File: src/rtl/rob_retire_pkg.sv
// Shared types and constants for the rob_retire reorder buffer and its retire selector.
package rob_retire_pkg;

  localparam int ROB_DEPTH = 16;
  localparam int IDX_W     = $clog2(ROB_DEPTH);
  localparam int PREG_W    = 6;
  localparam int DATA_W    = 32;
  localparam int RET_CNT_W = 2;

  typedef enum logic {
    TYPE_REG = 1'b0,
    TYPE_MEM = 1'b1
  } rob_type_e;

  typedef struct packed {
    logic              v;
    rob_type_e         typ;
    logic [PREG_W-1:0] preg;
    logic [PREG_W-1:0] old_preg;
    logic [DATA_W-1:0] result;
    logic              comp;
  } rob_entry_t;

  // Space for a full dispatch pair, judged on the occupancy of the current cycle only.
  function automatic logic has_room(input logic [IDX_W:0] cnt);
    logic [IDX_W:0] free_slots;
    free_slots = (IDX_W+1)'(ROB_DEPTH) - cnt;
    return free_slots >= (IDX_W+1)'(2);
  endfunction

endpackage

File: src/rtl/rob_retire_sel.sv
// rob_retire_sel: decides how many of the two oldest entries retire this cycle, strictly in order.
module rob_retire_sel
  import rob_retire_pkg::*;
(
  input  logic                 i_head_v,
  input  logic                 i_head_comp,
  input  logic                 i_head_byp,
  input  logic                 i_next_v,
  input  logic                 i_next_comp,
  input  logic                 i_next_byp,
  output logic [RET_CNT_W-1:0] o_ret_cnt,
  output logic                 o_sel_1,
  output logic                 o_sel_2
);

  logic w_head_done;
  logic w_next_done;

  // Head+1 may only go when the head goes in the same cycle.
  always_comb begin
    w_head_done = i_head_v & (i_head_comp | i_head_byp);
    w_next_done = i_next_v & (i_next_comp | i_next_byp);
    o_sel_1     = w_head_done;
    o_sel_2     = w_head_done & w_next_done;
    o_ret_cnt   = {1'b0, o_sel_1} + {1'b0, o_sel_2};
  end

endmodule

File: src/rtl/rob_retire.sv
// rob_retire: in-order ROB with 2-wide allocate, 3 result ports and 2-wide registered retire.
// Optional macro ROB_CMP_BYPASS_EN lets same-cycle results complete the head pair for retire.
module rob_retire
  import rob_retire_pkg::*;
(
  input  logic              clk,
  input  logic              rst_n,
  input  logic              i_alloc_req_1,
  input  logic              i_alloc_req_2,
  input  logic              i_alloc_type_1,
  input  logic              i_alloc_type_2,
  input  logic [PREG_W-1:0] i_alloc_preg_1,
  input  logic [PREG_W-1:0] i_alloc_preg_2,
  input  logic [PREG_W-1:0] i_alloc_old_1,
  input  logic [PREG_W-1:0] i_alloc_old_2,
  output logic              o_alloc_ready,
  output logic [IDX_W-1:0]  o_alloc_idx_1,
  output logic [IDX_W-1:0]  o_alloc_idx_2,
  input  logic              i_cmp_valid_1,
  input  logic              i_cmp_valid_2,
  input  logic              i_cmp_valid_3,
  input  logic [IDX_W-1:0]  i_cmp_idx_1,
  input  logic [IDX_W-1:0]  i_cmp_idx_2,
  input  logic [IDX_W-1:0]  i_cmp_idx_3,
  input  logic [DATA_W-1:0] i_cmp_data_1,
  input  logic [DATA_W-1:0] i_cmp_data_2,
  input  logic [DATA_W-1:0] i_cmp_data_3,
  output logic              o_ret_valid_1,
  output logic              o_ret_valid_2,
  output logic              o_ret_type_1,
  output logic              o_ret_type_2,
  output logic [PREG_W-1:0] o_ret_preg_1,
  output logic [PREG_W-1:0] o_ret_preg_2,
  output logic [DATA_W-1:0] o_ret_data_1,
  output logic [DATA_W-1:0] o_ret_data_2,
  output logic [PREG_W-1:0] o_ret_free_1,
  output logic [PREG_W-1:0] o_ret_free_2,
  output logic [IDX_W:0]    o_rob_count,
  output logic              o_rob_empty
);

  rob_entry_t           r_rob     [ROB_DEPTH];
  rob_entry_t           w_rob_nxt [ROB_DEPTH];
  logic [IDX_W-1:0]     r_head, r_tail, w_head_1;
  logic [IDX_W:0]       r_count, w_count_nxt;
  logic                 r_alloc_ready, r_empty;
  logic                 w_acc_1, w_acc_2;
  logic [1:0]           w_acc_cnt;
  logic [RET_CNT_W-1:0] w_ret_cnt;
  logic                 w_sel_1, w_sel_2, w_head_byp, w_next_byp;
  logic [DATA_W-1:0]    w_data_1, w_data_2;
  logic                 w_cmp_v    [3];
  logic [IDX_W-1:0]     w_cmp_idx  [3];
  logic [DATA_W-1:0]    w_cmp_data [3];
  logic                 r_ret_valid_1, r_ret_valid_2, r_ret_type_1, r_ret_type_2;
  logic [PREG_W-1:0]    r_ret_preg_1, r_ret_preg_2, r_ret_free_1, r_ret_free_2;
  logic [DATA_W-1:0]    r_ret_data_1, r_ret_data_2;

  assign w_cmp_v[0]    = i_cmp_valid_1;
  assign w_cmp_v[1]    = i_cmp_valid_2;
  assign w_cmp_v[2]    = i_cmp_valid_3;
  assign w_cmp_idx[0]  = i_cmp_idx_1;
  assign w_cmp_idx[1]  = i_cmp_idx_2;
  assign w_cmp_idx[2]  = i_cmp_idx_3;
  assign w_cmp_data[0] = i_cmp_data_1;
  assign w_cmp_data[1] = i_cmp_data_2;
  assign w_cmp_data[2] = i_cmp_data_3;

  assign w_head_1      = r_head + IDX_W'(1);
  assign o_alloc_idx_1 = r_tail;
  assign o_alloc_idx_2 = r_tail + IDX_W'(1);
  assign w_acc_1       = i_alloc_req_1 & r_alloc_ready;
  assign w_acc_2       = w_acc_1 & i_alloc_req_2;
  assign w_acc_cnt     = {1'b0, w_acc_1} + {1'b0, w_acc_2};
  assign w_count_nxt   = r_count + (IDX_W+1)'(w_acc_cnt) - (IDX_W+1)'(w_ret_cnt);

`ifdef ROB_CMP_BYPASS_EN
  logic [2:0] w_hit_h, w_hit_n;

  // Result-port hits on the head pair; the lowest port wins when several match.
  always_comb begin
    for (int k = 0; k < 3; k++) begin
      w_hit_h[k] = w_cmp_v[k] & (w_cmp_idx[k] == r_head);
      w_hit_n[k] = w_cmp_v[k] & (w_cmp_idx[k] == w_head_1);
    end
  end

  assign w_head_byp = |w_hit_h;
  assign w_next_byp = |w_hit_n;
  assign w_data_1 = r_rob[r_head].comp ? r_rob[r_head].result :
                    w_hit_h[0] ? w_cmp_data[0] : w_hit_h[1] ? w_cmp_data[1] : w_cmp_data[2];
  assign w_data_2 = r_rob[w_head_1].comp ? r_rob[w_head_1].result :
                    w_hit_n[0] ? w_cmp_data[0] : w_hit_n[1] ? w_cmp_data[1] : w_cmp_data[2];
`else
  assign w_head_byp = 1'b0;
  assign w_next_byp = 1'b0;
  assign w_data_1   = r_rob[r_head].result;
  assign w_data_2   = r_rob[w_head_1].result;
`endif

  rob_retire_sel u_sel (
    .i_head_v    (r_rob[r_head].v),
    .i_head_comp (r_rob[r_head].comp),
    .i_head_byp  (w_head_byp),
    .i_next_v    (r_rob[w_head_1].v),
    .i_next_comp (r_rob[w_head_1].comp),
    .i_next_byp  (w_next_byp),
    .o_ret_cnt   (w_ret_cnt),
    .o_sel_1     (w_sel_1),
    .o_sel_2     (w_sel_2)
  );

  // Per-entry next state: allocate beats retire-clear beats complete (lowest port first).
  always_comb begin
    for (int i = 0; i < ROB_DEPTH; i++) begin
      w_rob_nxt[i] = r_rob[i];
      if (w_acc_1 && (IDX_W'(i) == r_tail)) begin
        w_rob_nxt[i] = '{v: 1'b1, typ: rob_type_e'(i_alloc_type_1), preg: i_alloc_preg_1,
                         old_preg: i_alloc_old_1, result: {DATA_W{1'b0}}, comp: 1'b0};
      end else if (w_acc_2 && (IDX_W'(i) == o_alloc_idx_2)) begin
        w_rob_nxt[i] = '{v: 1'b1, typ: rob_type_e'(i_alloc_type_2), preg: i_alloc_preg_2,
                         old_preg: i_alloc_old_2, result: {DATA_W{1'b0}}, comp: 1'b0};
      end else if ((w_sel_1 && (IDX_W'(i) == r_head)) || (w_sel_2 && (IDX_W'(i) == w_head_1))) begin
        w_rob_nxt[i] = '0;
      end else if (r_rob[i].v && w_cmp_v[0] && (w_cmp_idx[0] == IDX_W'(i))) begin
        w_rob_nxt[i].result = w_cmp_data[0];
        w_rob_nxt[i].comp   = 1'b1;
      end else if (r_rob[i].v && w_cmp_v[1] && (w_cmp_idx[1] == IDX_W'(i))) begin
        w_rob_nxt[i].result = w_cmp_data[1];
        w_rob_nxt[i].comp   = 1'b1;
      end else if (r_rob[i].v && w_cmp_v[2] && (w_cmp_idx[2] == IDX_W'(i))) begin
        w_rob_nxt[i].result = w_cmp_data[2];
        w_rob_nxt[i].comp   = 1'b1;
      end else begin
        w_rob_nxt[i] = r_rob[i];
      end
    end
  end

  // State and retire registers; idle retire slots drive all-zero payloads.
  always_ff @(posedge clk or negedge rst_n) begin
    if (!rst_n) begin
      for (int i = 0; i < ROB_DEPTH; i++) r_rob[i] <= '0;
      r_head        <= {IDX_W{1'b0}};
      r_tail        <= {IDX_W{1'b0}};
      r_count       <= {(IDX_W+1){1'b0}};
      r_alloc_ready <= 1'b1;
      r_empty       <= 1'b1;
      r_ret_valid_1 <= 1'b0;
      r_ret_valid_2 <= 1'b0;
      r_ret_type_1  <= 1'b0;
      r_ret_type_2  <= 1'b0;
      r_ret_preg_1  <= {PREG_W{1'b0}};
      r_ret_preg_2  <= {PREG_W{1'b0}};
      r_ret_free_1  <= {PREG_W{1'b0}};
      r_ret_free_2  <= {PREG_W{1'b0}};
      r_ret_data_1  <= {DATA_W{1'b0}};
      r_ret_data_2  <= {DATA_W{1'b0}};
    end else begin
      for (int i = 0; i < ROB_DEPTH; i++) r_rob[i] <= w_rob_nxt[i];
      r_head        <= r_head + IDX_W'(w_ret_cnt);
      r_tail        <= r_tail + IDX_W'(w_acc_cnt);
      r_count       <= w_count_nxt;
      r_alloc_ready <= has_room(w_count_nxt);
      r_empty       <= (w_count_nxt == {(IDX_W+1){1'b0}});
      r_ret_valid_1 <= w_sel_1;
      r_ret_valid_2 <= w_sel_2;
      r_ret_type_1  <= w_sel_1 & (r_rob[r_head].typ == TYPE_MEM);
      r_ret_type_2  <= w_sel_2 & (r_rob[w_head_1].typ == TYPE_MEM);
      r_ret_preg_1  <= w_sel_1 ? r_rob[r_head].preg : {PREG_W{1'b0}};
      r_ret_preg_2  <= w_sel_2 ? r_rob[w_head_1].preg : {PREG_W{1'b0}};
      r_ret_free_1  <= w_sel_1 ? r_rob[r_head].old_preg : {PREG_W{1'b0}};
      r_ret_free_2  <= w_sel_2 ? r_rob[w_head_1].old_preg : {PREG_W{1'b0}};
      r_ret_data_1  <= w_sel_1 ? w_data_1 : {DATA_W{1'b0}};
      r_ret_data_2  <= w_sel_2 ? w_data_2 : {DATA_W{1'b0}};
    end
  end

  assign o_alloc_ready = r_alloc_ready;
  assign o_rob_count   = r_count;
  assign o_rob_empty   = r_empty;
  assign o_ret_valid_1 = r_ret_valid_1;
  assign o_ret_valid_2 = r_ret_valid_2;
  assign o_ret_type_1  = r_ret_type_1;
  assign o_ret_type_2  = r_ret_type_2;
  assign o_ret_preg_1  = r_ret_preg_1;
  assign o_ret_preg_2  = r_ret_preg_2;
  assign o_ret_free_1  = r_ret_free_1;
  assign o_ret_free_2  = r_ret_free_2;
  assign o_ret_data_1  = r_ret_data_1;
  assign o_ret_data_2  = r_ret_data_2;

endmodule

File: config.mk
export PLATFORM = ihp-sg13g2
export DESIGN_NAME = rob_retire
export DESIGN_NICKNAME = d
export VERILOG_FILES = /design/src/rtl/rob_retire_pkg.sv /design/src/rtl/rob_retire_sel.sv /design/src/rtl/rob_retire.sv
export SDC_FILE = /design/constraint.sdc
export NUM_CORES = 2
export LEC_CHECK = 0
export BUFFER_PORTS_ARGS = -buffer_cell sg13g2_buf_2
export CAP_MARGIN = 10
export CORE_MARGIN = 24
export CORE_UTILIZATION = 45
export CTS_CLUSTER_DIAMETER = 150
export DETAILED_ROUTE_END_ITERATION = 8
export SYNTH_ARGS = -nofsm -noshare
export SYNTH_HDL_FRONTEND = slang
export SYNTH_SLANG_ARGS = --single-unit
File: constraint.sdc
create_clock -name clk -period 2.5 [get_ports clk]
set_clock_uncertainty 0.1 [all_clocks]
set_input_delay 0.25 -clock clk [delete_from_list [all_inputs] [get_ports clk]]
set_output_delay 0.25 -clock clk [all_outputs]
set_load 0.02 [all_outputs]
# [Word-level counts from Yosys, hierarchy flattened]
# Cells that the tools add are included.
[word_totals] output_inout_bits=107 elab_cells=561 in_bits=141 reg_bits=859
[classes] reduce_logical=216 mux=108 order_cmp=3 add_sub_neg=9 n_eq_ne=105 n_bitwise=9
[op_table] op="47-bit two-way mux" n=52
[op_table] op="33-bit two-way mux" n=48
[op_table] op="47-bit binary-select mux with 4-bit select" n=2
[op_table] op="1-bit logical AND" n=160
[op_table] op="4-bit == test (first input constant)" n=32
[op_table] op="4-bit == test (second input constant)" n=24
[op_table] op="6-bit nonzero test" n=16
[op_table] op="3-bit by 4-bit == test with 1-bit output (first input constant)" n=16
[op_table] op="32-bit two-way mux" n=2
[op_table] op="4-bit by 3-bit == test with 1-bit output (second input constant)" n=12
[op_table] op="3-bit nonzero test" n=16
[op_table] op="2-bit by 4-bit == test with 1-bit output (first input constant)" n=8
[op_table] op="4-bit logical NOT" n=7
[op_table] op="4-bit by 2-bit == test with 1-bit output (second input constant)" n=6
[op_table] op="6-bit two-way mux" n=4
[op_table] op="1-bit by 4-bit == test with 1-bit output (first input constant)" n=4
[op_table] op="1-bit logical OR" n=16
[op_table] op="4-bit by 1-bit == test with 1-bit output (second input constant)" n=3
[op_table] op="5-bit >= comparator (second input constant)" n=2
[op_table] op="4-bit NOT with 5-bit output" n=2
[op_table] op="4-bit by 1-bit adder with 4-bit output (second input constant)" n=2
[op_table] op="4-bit by 2-bit adder with 4-bit output" n=2
[op_table] op="1-bit AND" n=7
[op_table] op="5-bit by 2-bit adder with 5-bit output" n=1
[op_table] op="5 further kinds" n=6

# [Longest topological paths before layout]
[logic_depth] word_depth=12 ltp_mapped=18 ltp_nobuf=12

# [Cells and area by module]
# Synthesis repeated with hierarchy kept, for this count alone.
[hier_totals] cells_unflattened=6145 area_unflattened_um2=112788.7
[by_module_without_submodules] module="rob_retire" cells_each=6139 seq_area_each_um2=42081.4 instances=1 area_each_um2=112741.5
[by_module_without_submodules] module="rob_retire_sel" cells_each=6 seq_area_each_um2=0.0 instances=1 area_each_um2=47.2

# [Worst setup path before layout]
# No wires, ideal clock.
[synth_path] path_type="register -> register" start="reg r_head[1]" end="reg r_alloc_ready, in the netlist o_alloc_ready" n_path_buf=5 path_stages_with_launch=16 t_required_ns=2.285 setup_ns=0.115 setup_slack_ns=0.522 arrival_time_ns=1.763 path_cell_list="dfrbpq_1 -> buf_16 -> and2_1 -> buf_4 -> mux2_1 -> buf_4 -> a22oi_1 -> nand3_1 -> buf_4 -> o21ai_1 -> nand3_1 -> a221oi_1 -> buf_4 -> mux2_1 -> a22oi_1 -> or2_1"
[synth_between] elab_chain_len=11
[synth_rtl] item="start, declared" line_no="rob_retire.sv:44" rtl="logic [IDX_W-1:0] r_head, r_tail, w_head_1;"
[synth_rtl] item="start signal, assigned" line_no="rob_retire.sv:144" rtl="r_head <= {IDX_W{1'b0}};"
[synth_rtl] item="start signal, assigned" line_no="rob_retire.sv:161" rtl="r_head <= r_head + IDX_W'(w_ret_cnt);"
[synth_rtl] item="4-bit by 1-bit adder with 4-bit output" line_no="rob_retire.sv:69" rtl="assign w_head_1 = r_head + IDX_W'(1);"
[synth_rtl] item="4-bit NOT with 5-bit output (implied by the code)" line_no="rob_retire.sv:105, rob_retire.sv:106"
[synth_rtl] item="47-bit binary-select mux with 4-bit select" line_no="rob_retire.sv:105, rob_retire.sv:106"
[synth_rtl] item="47-bit two-way mux (2 in series)"
[synth_rtl] item="1-bit AND" line_no="rob_retire_sel.sv:22" rtl="w_next_done = i_next_v & (i_next_comp | i_next_byp);"
[synth_rtl] item="1-bit AND" line_no="rob_retire_sel.sv:24" rtl="o_sel_2 = w_head_done & w_next_done;"
[synth_rtl] item="1-bit by 1-bit adder with 2-bit output (*)" line_no="rob_retire_sel.sv:25" rtl="o_ret_cnt = {1'b0, o_sel_1} + {1'b0, o_sel_2};"
[synth_rtl] item="5-bit by 2-bit subtractor with 5-bit output (*)" line_no="rob_retire.sv:75" rtl="assign w_count_nxt = r_count + (IDX_W+1)'(w_acc_cnt) - (IDX_W+1)'(w_ret_cnt);"
[synth_rtl] item="5-bit subtractor (*)" line_no="rob_retire_pkg.sv:27" rtl="free_slots = (IDX_W+1)'(ROB_DEPTH) - cnt;"
[synth_rtl] item="5-bit by 2-bit >= comparator with 1-bit output (*)" line_no="rob_retire_pkg.sv:28" rtl="return free_slots >= (IDX_W+1)'(2);"
[synth_rtl] item="end signal, assigned" line_no="rob_retire.sv:164" rtl="r_alloc_ready <= has_room(w_count_nxt);"
[synth_rtl] item="end, declared" line_no="rob_retire.sv:46" rtl="logic r_alloc_ready, r_empty;"
# Mark *: on every way between the ends. The rest lies on a longest branch, timed or not. The select of a mux whose other input is x is not followed.
# A chain may end at the register's enable or synchronous reset.

# [Worst setup path after layout]
[layout_path] start="reg r_alloc_ready, in the netlist o_alloc_ready" end="reg, netlist name r_rob[130]"
[layout_between] elab_chain_len=5
[layout_rtl] item="1-bit AND (*)" line_no="rob_retire.sv:72" rtl="assign w_acc_1 = i_alloc_req_1 & r_alloc_ready;"
[layout_rtl] item="1-bit AND" line_no="rob_retire.sv:73" rtl="assign w_acc_2 = w_acc_1 & i_alloc_req_2;"
[layout_rtl] item="1-bit logical AND" line_no="rob_retire.sv:120" rtl="end else if (w_acc_2 && (IDX_W'(i) == o_alloc_idx_2)) begin"
[layout_rtl] item="47-bit two-way mux" line_no="rob_retire.sv:120"
[layout_rtl] item="47-bit two-way mux" line_no="rob_retire.sv:117" rtl="if (w_acc_1 && (IDX_W'(i) == r_tail)) begin"
# Mark *: on every way between the ends. The rest lies on a longest branch, timed or not.

==> summary.md <==
| Metric | Value |
|---|---|
| # clock sinks | `roughly 860` |
| Clock Latency Late Sink | `~0.38 ns` |
| Vias in the first global route | `between 50000 and 60000` |
| Data required, critical path | `2.65 ns` |
| Pre-CTS WS | `-0.106 ns` |
| TritonCTS Buffers | `125` |
| CP peak stage delay | `roughly 0.40 ns` |
| Crit path arrival time | `~2.6 ns` |
| First-pass GRT wire length | `around 500000 µm` |
| Vias/cell | `7.61` |
| Metal3 Wirelength | `167000 µm` |
| Total GRT Usage | `0.155` |
| F_max | `401 MHz` |
| CP top delay family | `simple AND/OR/NAND/NOR gates` |
| Row count | `~130` |
| CTS tree | `done` |
| Post-Syn Area | `roughly 110000 µm²` |
| Yosys warning count | `1` |
| Grt Metal3 use | `0.262` |
| Grt total ovfl | `0` |
| Area of the die | `about 290000 µm²` |
| Metal2 wire length | `150000 µm` |
| DRC Markers | `0` |
| Area delta synth->final | `11.9%` |
| CP endpoint kind | `flip-flop` |
| Most used DFF post-synth | `dfrbpq_1` |
| Initial core utilization | `0.456` |
| Setup ws final | `0.00878 ns` |
| Final #Nets | `slightly above 8000` |
| Failing checks | `fanout limit` |
| Unrepaired setup endpoints after global routing | `false` |
| Sequential Area | `42100 µm²` |
| Core ar. | `around 240000 µm²` |
| GR Util Metal2 | `0.339` |
| Final wirelength | `~360000 µm` |
| Share of cells above drive strength 1 | `0.0884` |
| Largest net degree at the start of global routing | `17` |
| 1st-pass router iterations | `6` |
| Max clock buf depth | `3` |
| Cells after Synth | `slightly above 7000` |
| Routed wire per std cell | `45.3 µm` |
| Root Driver | `buf_16` |
| Die Span X | `between 500 and 600 µm` |
| Die height | `538 µm` |
| I/O pin cnt | `248` |
| Clk pin slew, worst setup/hold paths | `around 0.030 ns` |
| Syn nets | `7181` |
| DRT iter0 DRCs | `roughly 6400` |
| Slowest cell on crit path | `dlygate4sd3_1` |
| Final setup violation count | `0` |
| Flops & latches, synth | `approximately 860` |
| Power density over the cells | `around 560 nW/µm²` |
| Hpwl dp | `~280000 µm` |
| Seq/Total Area, Yosys | `0.390` |
| H-tree depth | `4` |
| WL Metal4 | `approximately 38000 µm` |
| Non-filler cells, final | `around 7900` |
| Metal4 global-route usage | `0.0227` |
| Ratio of final minimum period to clock period | `0.996` |
| Critical path class | `reg2reg` |
| Avg Cell Area, Syn | `~15 µm²` |
| Number of well taps | `0` |
| Gpl congestion | `about 0.56` |
| Via count | `between 60000 and 70000` |
| Max cap viols | `0` |
| Combined area of the multi-input logic cells | `~56000 µm²` |
| Status | `complete, but fails checks` |
| Minimum clock period | `about 2.5 ns` |
| Cell leakage power | `a little under 8000 nW` |
| Crit path cell chain | `nor2b_1, nand3_1, nor2b_1, and2_1, buf_1, buf_1, a22oi_1, dlygate4sd3_1, o21ai_1` |
| Critical-path maximum fanout | `7` |
| Slew @ Worst Pin | `~0.86 ns` |
| Startpoint type of the worst setup path | `flip-flop` |
| Max Slew Vio Count | `0` |
| Antenna violations before repair | `9` |
| Yosys cell types | `34` |
| Post-DRT Antenna Nets | `0` |
| Slew margin rel. | `0.658` |
| Port Buf Inserts | `about 250` |
| Number of max-fanout violations in the final report | `1` |
| Worst vdd ir | `24.1 mV` |
| Final hold vios | `0` |
| Placed insts | `between 7000 and 8000` |
| Crit path buf inv count | `3` |
| Busiest grt layer | `Metal2` |
| HP Class | `in2reg` |
| Filler cells | `between 10000 and 15000` |
| R2R Setup Slk | `between 0.008 and 0.009 ns` |
| Util after Layout | `0.510` |
## synthesized netlist by cell type, types with 3 or more instances
| cell | number | area share |
|---|---|---|
| nand3_1 | 21 | 0.0018 |
| nand3b_1 | 3 | 0.00035 |
| nand4_1 | 13 | 0.0013 |
| buf_1 | 750 | 0.050 |
| nand2_2 | 3 | 0.00030 |
| a21oi_1 | 859 | 0.072 |
| and4_1 | 22 | 0.0030 |
| buf_2 | 103 | 0.0087 |
| and3_1 | 27 | 0.0032 |
| nand2b_1 | 49 | 0.0041 |
| nand2_1 | 322 | 0.022 |
| nor3_1 | 455 | 0.038 |
| or2_1 | 5 | 0.00042 |
| a221oi_1 | 10 | 0.0013 |
| mux2_1 | 601 | 0.10 |
| and2_1 | 54 | 0.0045 |
| nor2_1 | 1534 | 0.10 |
| xor2_1 | 3 | 0.00040 |
| a21o_1 | 4 | 0.00047 |
| a22oi_1 | 274 | 0.028 |
| buf_16 | 4 | 0.0017 |
| xnor2_1 | 14 | 0.0019 |
| mux4_1 | 275 | 0.097 |
| dfrbpq_1 | 859 | 0.39 |
| inv_1 | 251 | 0.013 |
| nor2b_1 | 62 | 0.0052 |
| buf_4 | 37 | 0.0050 |
| buf_8 | 48 | 0.010 |
| o21ai_1 | 371 | 0.031 |
## logic make-up after synthesis
kind of cell	after synthesis	share of synthesized area
buffers and inverters	1195	0.0891
muxes	876	0.198
AOI/OAI and AO/OA	1520	0.133
DFF	859	0.390
xor gates and xnor gates	17	0.00229
and+or+nand+nor	2573	0.188
## sequential cells by signal, indices dropped and copies added, names as in the netlist, 5 cells and up
register,flops
o_ret_data_1,32
o_ret_data_2,32
o_ret_free_1,6
o_ret_free_2,6
o_ret_preg_1,6
o_ret_preg_2,6
o_rob_count,5
r_rob,752
## report_power, final
group | internal [mW] | switching [mW]
registers | 26.6 | 3.04
logic | 12.0 | 13.9
clock network | 7.54 | 4.42
## cells in the final DEF, fill, tap and decap left out, types with 4 or more instances in the layout
cell / instances
a21o_1: 4
a21oi_1: 859
a221oi_1: 10
a22oi_1: 274
and2_1: 54
and3_1: 27
and4_1: 22
buf_1: 1093
buf_16: 133
buf_2: 449
buf_4: 52
buf_8: 57
dfrbpq_1: 859
dlygate4sd3_1: 56
inv_1: 251
mux2_1: 601
mux4_1: 275
nand2_1: 322
nand2b_1: 48
nand3_1: 21
nand4_1: 13
nor2_1: 1534
nor2b_1: 62
nor3_1: 454
o21ai_1: 371
or2_1: 5
xnor2_1: 14
## stage by stage
| step | hold slack [ns] | setup TNS [ns] | power [mW] | instance area (µm²) |
|---|---|---|---|---|
| after global routing | 0.00709 | 0 | 69.8 | 121000 |
| after CTS | 0.000277 | 0 | 66.8 | 121000 |
| after detailed placement | 0.190 | -1.67 | 54.9 | 114000 |
| after global placement | 0.189 | -1.53 | 54.3 | 114000 |
| final | 0.0815 | 0 | 67.6 | 121000 |
| after floorplan | 0.174 | 0 | 46.2 | 108000 |
## worst register-to-register path, stage by stage (launching register included)
cell and delay [ns]:
dfrbpq_1 0.18, nor2b_1 0.24, nand3_1 0.33, nor2b_1 0.33, and2_1 0.18, buf_1 0.24
buf_1 0.25, a22oi_1 0.09, dlygate4sd3_1 0.40, o21ai_1 0.04
## layer usage
| metal | vias to the layer above | share of wire |
|---|---|---|
| Metal2 | 28900 | 0.42 |
| Metal5 | - | 0.012 |
| Metal4 | 293 | 0.11 |
| Metal1 | 27000 | - |
| Metal3 | 4280 | 0.46 |
## final timing paths
kind,endpoint,cells after the start,startpoint
setup / recovery,r_rob[130],9,o_alloc_ready
max in group asynchronous,o_ret_data_2[1],5,rst_n
hold / removal,r_rob[636],5,i_cmp_data_1[24]
min in group asynchronous,r_rob[444],2,rst_n
setup reg to reg,r_rob[130],9,o_alloc_ready
hold reg to reg,r_rob[603],2,r_rob[603]
## timing repair
| action | CTS | global route |
|---|---|---|
| hold endpoints to repair | 93 | 1 |
| setup endpoints to repair | 1 | 220 |
| setup buffers | 0 | 4 |
| resized for setup | 1 | 7 |
| pin swaps | 0 | 3 |
| hold buffers | 55 | 1 |
## layout make-up
type | instances | area share
Inverter | 253 | 0.0115
Multi-Input combinational cell | 4986 | 0.466
Timing Repair Buffer | 1710 | 0.125
Antenna cell | 2 | 0.0000901
Sequential cell | 859 | 0.348
Clock buffer | 130 | 0.0488
No activity file was read; power rests on OpenSTA's default activity.
